**config.mk**
```make
export PLATFORM = ihp-sg13g2
export DESIGN_NAME = uart_dbg_ctrl
export DESIGN_NICKNAME = d
export VERILOG_FILES = /design/src/rtl/uart_dbg_pkg.sv /design/src/rtl/dbg_timeout_cnt.sv /design/src/rtl/uart_dbg_ctrl.sv
export SDC_FILE = /design/constraint.sdc
export NUM_CORES = 1
export LEC_CHECK = 0
export BUFFER_PORTS_ARGS = -buffer_cell sg13g2_buf_2
export CELL_PAD_IN_SITES_DETAIL_PLACEMENT = 1
export CELL_PAD_IN_SITES_GLOBAL_PLACEMENT = 1
export CORE_ASPECT_RATIO = 0.9
export CORE_MARGIN = 25
export CORE_UTILIZATION = 42
export CTS_BUF_LIST = sg13g2_buf_8
export DETAILED_ROUTE_END_ITERATION = 7
export PLACE_DENSITY = 0.86
export SYNTH_ARGS = -nofsm -noshare
export SYNTH_HDL_FRONTEND = slang
export SYNTH_SLANG_ARGS = --single-unit
```
**constraint.sdc**
```tcl
create_clock -name clk_i -period 1.5 [get_ports clk_i]
set_clock_uncertainty 0.1 [all_clocks]
set_input_delay 0.15 -clock clk_i [delete_from_list [all_inputs] [get_ports clk_i]]
set_output_delay 0.15 -clock clk_i [all_outputs]
set_load 0.1 [all_outputs]
```
**src/rtl/uart_dbg_pkg.sv**
```systemverilog
// uart_dbg_pkg: command/status codes and FSM states shared by the debug bridge
package uart_dbg_pkg;
  localparam logic [7:0] CMD_WR    = 8'h10;
  localparam logic [7:0] CMD_RD    = 8'h11;
  localparam logic [7:0] ST_OK     = 8'hA5;
  localparam logic [7:0] ST_BADCMD = 8'hEE;
  localparam logic [7:0] ST_BUSTO  = 8'hEB;
  typedef enum logic [2:0] {
    S_IDLE,
    S_RX_ADDR,
    S_RX_DATA,
    S_BUS_REQ,
    S_TX_STATUS,
    S_TX_DATA,
    S_TX_WAIT
  } state_t;
endpackage

```
**src/rtl/dbg_timeout_cnt.sv**
```systemverilog
// dbg_timeout_cnt: loadable down-counter, expires on the LOAD-th enabled cycle after a load
module dbg_timeout_cnt #(
  parameter int W    = 20,
  parameter int LOAD = 4096
) (
  input  logic clk_i,
  input  logic rst_i,
  input  logic load_i,
  input  logic en_i,
  output logic exp_o
);
  logic [W-1:0] cnt;
  always_ff @(posedge clk_i) begin
    if (rst_i) cnt <= '0;
    else if (load_i) cnt <= W'(LOAD);
    else if (en_i && cnt != '0) cnt <= cnt - W'(1);
  end
  assign exp_o = en_i && cnt <= W'(1);
endmodule

```
**src/rtl/uart_dbg_ctrl.sv**
```systemverilog
// uart_dbg_ctrl: UART frame sequencer issuing 32-bit bus reads/writes and sending status bytes
module uart_dbg_ctrl
  import uart_dbg_pkg::*;
#(
  parameter int RX_TIMEOUT_CYC  = 1_000_000,
  parameter int BUS_TIMEOUT_CYC = 4096,
  parameter int TO_W            = 20
) (
  input  logic        clk_i,
  input  logic        rst_i,
  input  logic        uart_rx_ready_i,
  input  logic [7:0]  uart_data_i,
  output logic        uart_rd_o,
  input  logic        uart_tx_busy_i,
  output logic        uart_wr_o,
  output logic [7:0]  uart_data_o,
  output logic        mem_req_o,
  output logic        mem_we_o,
  output logic [31:0] mem_addr_o,
  output logic [31:0] mem_wdata_o,
  input  logic        mem_ack_i,
  input  logic [31:0] mem_rdata_i,
  output logic        busy_o,
  output logic        err_o
);
  state_t      state;
  logic        rd_q, tx_seen, tx_dat, take, rx_en, rx_exp, bus_exp;
  logic [1:0]  idx;
  logic [7:0]  status;
  logic [31:0] rdata;
  // rx_ready is ignored while the pop pulse and the cycle after it are in flight
  assign take   = (state inside {S_IDLE, S_RX_ADDR, S_RX_DATA}) && uart_rx_ready_i && !uart_rd_o && !rd_q;
  assign rx_en  = (state inside {S_RX_ADDR, S_RX_DATA}) && !take;
  assign busy_o = state != S_IDLE;
  dbg_timeout_cnt #(.W(TO_W), .LOAD(RX_TIMEOUT_CYC)) u_rx_to (
    .clk_i(clk_i), .rst_i(rst_i), .load_i(take), .en_i(rx_en), .exp_o(rx_exp)
  );
  dbg_timeout_cnt #(.W(TO_W), .LOAD(BUS_TIMEOUT_CYC)) u_bus_to (
    .clk_i(clk_i), .rst_i(rst_i), .load_i(state != S_BUS_REQ), .en_i(state == S_BUS_REQ), .exp_o(bus_exp)
  );
  always_ff @(posedge clk_i) begin
    if (rst_i) begin
      state       <= S_IDLE;
      uart_rd_o   <= 1'b0;
      rd_q        <= 1'b0;
      uart_wr_o   <= 1'b0;
      uart_data_o <= '0;
      mem_req_o   <= 1'b0;
      mem_we_o    <= 1'b0;
      mem_addr_o  <= '0;
      mem_wdata_o <= '0;
      err_o       <= 1'b0;
      tx_seen     <= 1'b0;
      tx_dat      <= 1'b0;
      idx         <= '0;
      status      <= '0;
      rdata       <= '0;
    end else begin
      uart_rd_o <= take;
      rd_q      <= uart_rd_o;
      uart_wr_o <= 1'b0;
      err_o     <= 1'b0;
      case (state)
        S_IDLE: if (take) begin
          mem_we_o <= uart_data_i == CMD_WR;
          idx      <= '0;
          if (uart_data_i == CMD_WR || uart_data_i == CMD_RD) state <= S_RX_ADDR;
          else begin
            status <= ST_BADCMD;
            err_o  <= 1'b1;
            state  <= S_TX_STATUS;
          end
        end
        S_RX_ADDR: if (take) begin
          mem_addr_o <= {mem_addr_o[23:0], uart_data_i};
          idx        <= idx + 2'd1;
          if (idx == 2'd3) begin
            state     <= mem_we_o ? S_RX_DATA : S_BUS_REQ;
            mem_req_o <= !mem_we_o;
          end
        end else if (rx_exp) begin
          err_o <= 1'b1;
          state <= S_IDLE;
        end
        S_RX_DATA: if (take) begin
          mem_wdata_o <= {mem_wdata_o[23:0], uart_data_i};
          idx         <= idx + 2'd1;
          if (idx == 2'd3) begin
            state     <= S_BUS_REQ;
            mem_req_o <= 1'b1;
          end
        end else if (rx_exp) begin
          err_o <= 1'b1;
          state <= S_IDLE;
        end
        S_BUS_REQ: if (mem_ack_i) begin
          rdata     <= mem_rdata_i;
          status    <= ST_OK;
          mem_req_o <= 1'b0;
          state     <= S_TX_STATUS;
        end else if (bus_exp) begin
          status    <= ST_BUSTO;
          err_o     <= 1'b1;
          mem_req_o <= 1'b0;
          state     <= S_TX_STATUS;
        end
        S_TX_STATUS: if (!uart_tx_busy_i) begin
          uart_wr_o   <= 1'b1;
          uart_data_o <= status;
          tx_seen     <= 1'b0;
          tx_dat      <= 1'b0;
          idx         <= '0;
          state       <= S_TX_WAIT;
        end
        S_TX_DATA: if (!uart_tx_busy_i) begin
          uart_wr_o   <= 1'b1;
          uart_data_o <= rdata[31:24];
          rdata       <= {rdata[23:0], 8'h00};
          tx_seen     <= 1'b0;
          tx_dat      <= 1'b1;
          state       <= S_TX_WAIT;
        end
        S_TX_WAIT: if (uart_tx_busy_i) tx_seen <= 1'b1;
        else if (tx_seen) begin
          if (!tx_dat) state <= (status == ST_OK && !mem_we_o) ? S_TX_DATA : S_IDLE;
          else begin
            idx   <= idx + 2'd1;
            state <= idx == 2'd3 ? S_IDLE : S_TX_DATA;
          end
        end
        default: state <= S_IDLE;
      endcase
    end
  end
endmodule

```
==> impl_metrics.toml, run 1 <==
[finish]
fill_cells = 2220
fin_area_mm2 = 0.01873
nets = 1324
syn2layout_area_growth_pct = 32.92
layout-drive-gt1-share_pct = 19.31
num_antenna_cells = 0
final_core_util_pct = 57.22

[hold_path]
hold_path.startpoint = "mem_rdata_i[10]"
whs_path_depth = 4
whs_endpoint = "rdata[10]"
hp-class = "in -> reg"

[timing]
setup_tns_ns = -0.02770
hold_viol_final = 0
setup_slack_ns = -0.02770
drv_fanout = 1
finalCritPeriodShare_pct = 101.8
setup_viol = 1
max_freq_mhz = 654.6
slew_headroom_pct = 86.71
period_minus_slack_ns = 1.528
worst-slew-pin-transition_ns = 0.3332
drv_slew = 0
rsz0062_at_grt = "true"
timing.hold.ws_ns = 0.03658

[worst_setup_path]
reg2reg_from = "state[1]"
path_cells = "nand2b_2 > a221oi_1 > buf_2 > nand3_1 > or4_1 > o21ai_1 > a21oi_1"
slowest_stage = "or4_1"
crit_buf_inv = 1
slowest_delay_ns = 0.29
ff2ff_path_depth = 7
r2r-end = "u_rx_to.cnt[19]"
cp_top_family = "simple AND/OR/NAND/NOR gates"
startpoint_type = "register"
reg2reg_slack_ns = -0.03
endpoint_kind = "register"
crit_path_start = "state[1]"
worst_ep_arrival_time_ns = 1.61
crit_required_ns = 1.58
worst-setup-path-type = "reg -> reg"
critical_path.max_fanout = 5

[synthesis]
synthTopCellsByCount = "nand2_1 (167), dfrbpq_1 (161), a21oi_1 (111)"
synth_cells = 842
ys_seq_elements = 161
mappedNetlistArea_mm2 = 0.01409
synth_top_cell_area_share_pct = 55.96
synth.area.top_cells = "dfrbpq_1 (56%), nand2_1 (8.6%), a21oi_1 (7.1%)"
synth-main-ff-cell = "dfrbpq_1"
seq_area_frac_synth_pct = 55.96
ys_types = 34
yosysMostFrequentCell = "nand2_1"
ys_warn_count = 1
synth.avg_cell_area_um2 = 16.74
synth.largest_area_cell = "dfrbpq_1"

[clock_network]
root_buffer = "buf_8"
htree_levels = 5
clkTransAtPathRegs_ns = 0.03
cts_buffers = 49
cts_buffer_depth = 3
tritoncts = "built"
cts_sinks = 161
clk_latency_ns = 0.31

[floorplanning]
core_mm2 = 0.03274
io_pins = 123
start_util_pct = 43.05
die_w_um = 243.1
rows = 45
dieArea_mm2 = 0.05440
die_h_um = 223.8
nWellTaps = 0

[run_status]
violations = "fanout limit, setup timing"
status = "complete, but fails checks"

[placement]
place.gp.congestion = 0.5584
io_buffers = 122
dp_hpwl_mm = 24.59
placed_area_mm2 = 0.01698

[route]
metal3_length_mm = 13.83
dr_wl_metal4_um = 777
drt_iter0_markers = 351
ant_nets = 0
drc = 0
via_per_inst = 5.537
via_count = 7082
drt-metal2-wl_mm = 19.21
routed_wirelength_mm = 33.82
routedWlPerCell_um = 26.44
dr.pass1.iters = 5

[run]
cap_violations = 0

[grt]
grt_usage_pct = 7.993
grt_max_degree = 17
antenna_found_initial = 0
grt_pass1_wl_mm = 51.16
grt-ovfl-total = 0
grt_pass1_vias = 7423

[power_and_ir_drop]
irDropWorstVdd_v = 0.01220
p_leak_nw = 843.4
power.density_mw_per_mm2 = 636.4
==> repair_timing <==
item | in CTS | in global routing
hold endpoints to repair | 27 | 0
hold buffers | 18 | 0
resized for setup | 5 | 30
setup buffers | 0 | 22
pin swaps | 0 | 23
setup endpoints to repair | 22 | 106
==> where the power goes <==
group	switching [mW]	internal, mW
Sequential	0.135	6.15
Combinational	1.21	0.712
Clock	1.32	2.39
Total	2.66	9.26
==> layout make-up <==
class | instances | area (µm²) | area share (%)
repair buffers | 282 | 2696 | 14.39
tie cells | 161 | 1168 | 6.237
clock buffers | 49 | 1156 | 6.169
clock inverters | 2 | 10.89 | 0.05811
multi-input cells | 602 | 5686 | 30.35
flip-flops and latches | 161 | 7896 | 42.15
inverters | 22 | 119.8 | 0.6392
==> through the flow <==
step / power, mW / cells / setup slack, ns
after floorplan: 7.543 / 1002 / -0.06375
after global placement: 7.968 / 1188 / 0.02700
after detailed placement: 8.019 / 1189 / -0.1278
after CTS: 11.79 / 1258 / 0.01504
after global routing: 12.32 / 1279 / -0.08129
final: 11.92 / 1279 / -0.02770
==> how the worst max path moves through the flow <==
stage	end	depth (start not counted)	slack, ns
2_1_floorplan	u_rx_to.cnt[9]	8	-0.06
5_1_grt	u_rx_to.cnt[19]	7	-0.08
3_3_place_gp	mem_wdata_o[30]	7	0.03
6_report	u_rx_to.cnt[19]	7	-0.03
4_1_cts	mem_addr_o[11]	8	0.02
3_5_place_dp	mem_addr_o[17]	8	-0.13
==> state kept, by name, indices dropped and copies added (netlist names) <==
name,count
uart_rd_o,1
err_o,1
tx_seen,1
mem_req_o,1
status,4
state,3
mem_addr_o,32
uart_wr_o,1
idx,2
uart_data_o,8
u_rx_to.cnt,20
mem_wdata_o,32
rd_q,1
mem_we_o,1
u_bus_to.cnt,20
rdata,32
tx_dat,1
==> layer usage <==
metal | share of wire, % | track usage, % | up-vias
Metal1 | - | - | 3689
Metal4 | 2.3 | 0.1099 | 2
Metal2 | 57 | 20.99 | 3271
Metal3 | 41 | 11.76 | 120
Metal5 | 0 | 0 | -
==> cells in the final DEF, fill, tap and decap left out, types with 30 or more instances in the layout <==
| master | Yosys | final |
|---|---|---|
| a21oi_1 | 111 | 110 |
| nor3_1 | 33 | 31 |
| tiehi | 1 | 161 |
| mux2_1 | 30 | 30 |
| nor2_1 | 101 | 98 |
| buf_8 | 4 | 59 |
| buf_2 | 6 | 146 |
| nand2_1 | 167 | 164 |
| buf_1 | 46 | 100 |
| dfrbpq_1 | 161 | 156 |
==> worst reg2reg max path: cells and delay by family (launching register included) <==
| family | cells | stage delay (ns) |
|---|---|---|
| compound gates | 3 | 0.38 |
| buf+inv | 1 | 0.14 |
| flops | 1 | 0.20 |
| simple gates | 3 | 0.58 |
==> kinds of logic after synthesis <==
group,after synthesis,share of synthesized area [%]
mux,30,3.862
flops,161,55.96
xor+xnor,19,1.957
compound gates,153,10.40
other cells,1,0.05149
buf+inv,78,4.274
simple gates,400,23.49
Power figures use the tool's default switching activity.
==> run 2: changes to the inputs <==
==> constraint.sdc (replaced) <==
create_clock -name clk_i -period 1.2 [get_ports clk_i]
set_clock_uncertainty 0.1 [all_clocks]
set_input_delay 0.12 -clock clk_i [delete_from_list [all_inputs] [get_ports clk_i]]
set_output_delay 0.12 -clock clk_i [all_outputs]
set_load 0.1 [all_outputs]
==> impl_metrics.toml, run 2 (same netlist as run 1, synthesis figures left out) <==
[run_status]
status = "complete, but fails checks"
violations = "fanout limit, setup timing"

[route]
dr.pass1.iters = 5
drt-metal2-wl_mm = 31.36
via_count = 9461
ant_nets = 0
via_per_inst = 6.498
metal3_length_mm = 19.87
routed_wirelength_mm = 57.56
drt_iter0_markers = 929
dr_wl_metal4_mm = 6.279
routedWlPerCell_um = 39.53
top_layer = "Metal5"
drc = 0

[power_and_ir_drop]
power.density_mw_per_mm2 = 749.5
p_leak_nw = 637.0
irDropWorstVdd_v = 0.01286
total_power_mw = 17.19

[finish]
fin_area_mm2 = 0.02293
final_common_cell = "buf_1"
top_regs = "mem_addr_o x32, mem_wdata_o x32, rdata x32"
final_cell_mix = "buf_1 (176), tiehi (161), buf_2 (160)"
syn2layout_area_growth_pct = 62.71
num_antenna_cells = 0
nets = 1498
layout-drive-gt1-share_pct = 39.84

[floorplanning]
core_mm2 = 0.03274
io_pins = 123
die_h_um = 223.8
dieArea_mm2 = 0.05440
die_w_um = 243.1
rows = 45
nWellTaps = 0
start_util_pct = 43.05

[worst_setup_path]
worst-setup-path-type = "reg -> reg"
ff2ff_path_depth = 9
worst_ep_arrival_time_ns = 1.77
endpoint_kind = "register"
critical_path.max_fanout = 4
startpoint_type = "register"
crit_required_ns = 1.27

[placement]
place.gp.congestion = 0.5536
dp_hpwl_mm = 26.35
placed_area_mm2 = 0.01818
io_buffers = 122

[timing]
slew_headroom_pct = 83.87
drv_fanout = 1
finalCritPeriodShare_pct = 142.0
max_freq_mhz = 586.8
setup_viol = 158
period_minus_slack_ns = 1.704
drv_slew = 0
timing.hold.ws_ns = 0.02740
setup_slack_ns = -0.5042
hold_viol_final = 0
worst-slew-pin-transition_ns = 0.4044
rsz0062_at_grt = "true"

[hold_path]
hp-class = "in -> reg"
whs_path_depth = 4

[clock_network]
tritoncts = "built"
cts_buffers = 49
cts_sinks = 161
clkTransAtPathRegs_ns = 0.04
cts_buffer_depth = 3
htree_levels = 5
root_buffer = "buf_8"
clk_latency_ns = 0.32

[grt]
grt_pass1_wl_mm = 69.63
antenna_found_initial = 0
grt_max_degree = 17
grt-ovfl-total = 0
grt_usage_pct = 11.19
grt_pass1_vias = 8767

[run]
cap_violations = 0
run 2: cell types whose count changed in the layout (fill, tap and decap cells not counted), moves of 49 or more:
cell and delta:
a21oi_1 -78, a21oi_2 +78, buf_1 +76, nand2_1 -74
nand2_2 +74, buf_8 +49
run 2: per-layer routing:
| layer | track usage (%) | vias up |
|---|---|---|
| Metal1 | - | 4049 |
| Metal2 | 31.63 | 4734 |
| Metal3 | 14.38 | 670 |
| Metal4 | 0.4869 | 8 |
| Metal5 | 0 | - |
run 2: layout make-up:
class                           count  area (µm²)
Timing Repair Buffer              456        5753
Fill cell                        1991        9809
Sequential cell                   161        7904
Inverter                           22       150.6
Multi-Input combinational cell    602        6773
Tie cell                          161        1168
Clock inverter                      5       27.22
Clock buffer                       49        1156
run 2: worst max-delay path, stage by stage, from the launching register on:
cell and delay [ns]:
dfrbpq_2 0.22, nand2b_2 0.15, a221oi_1 0.21, buf_2 0.15
buf_1 0.08, nand3_1 0.11, or4_1 0.27, buf_1 0.10
nand3_1 0.04, nor2b_1 0.13
run 2: worst paths after layout:
check	end	slack, ns	from
max	u_rx_to.cnt[17]	-0.50	state[1]
max reg2reg	u_rx_to.cnt[17]	-0.50	state[1]
min	rdata[15]	0.03	mem_rdata_i[15]
min reg2reg	mem_addr_o[26]	0.21	mem_addr_o[26]
run 2: metrics by stage:
stage	worst slack [ns]	setup TNS (ns)	instances	utilization, %
after floorplan	-0.3101	-9.463	1002	-
after detailed placement	-0.2710	-18.78	1298	55.53
after CTS	-0.2510	-14.91	1424	66.07
after global placement	-0.1837	-12.52	1298	55.53
after global routing	-0.5696	-51.46	1456	70.04
final	-0.5042	-43.66	1456	70.04
run 2: where the power goes:
part	internal, mW	switching (mW)
sequential	7.69	0.187
combinational	2.07	2.35
clock	3.00	1.89
run 2: repair_timing:
| item | in CTS | in global routing |
|---|---|---|
| gates resized for setup | 252 | 162 |
| endpoints found under the setup margin | 157 | 162 |
| setup buffers | 56 | 44 |
| hold endpoints to repair | 28 | 0 |
| hold buffers | 21 | 0 |
| pin swaps | 102 | 89 |
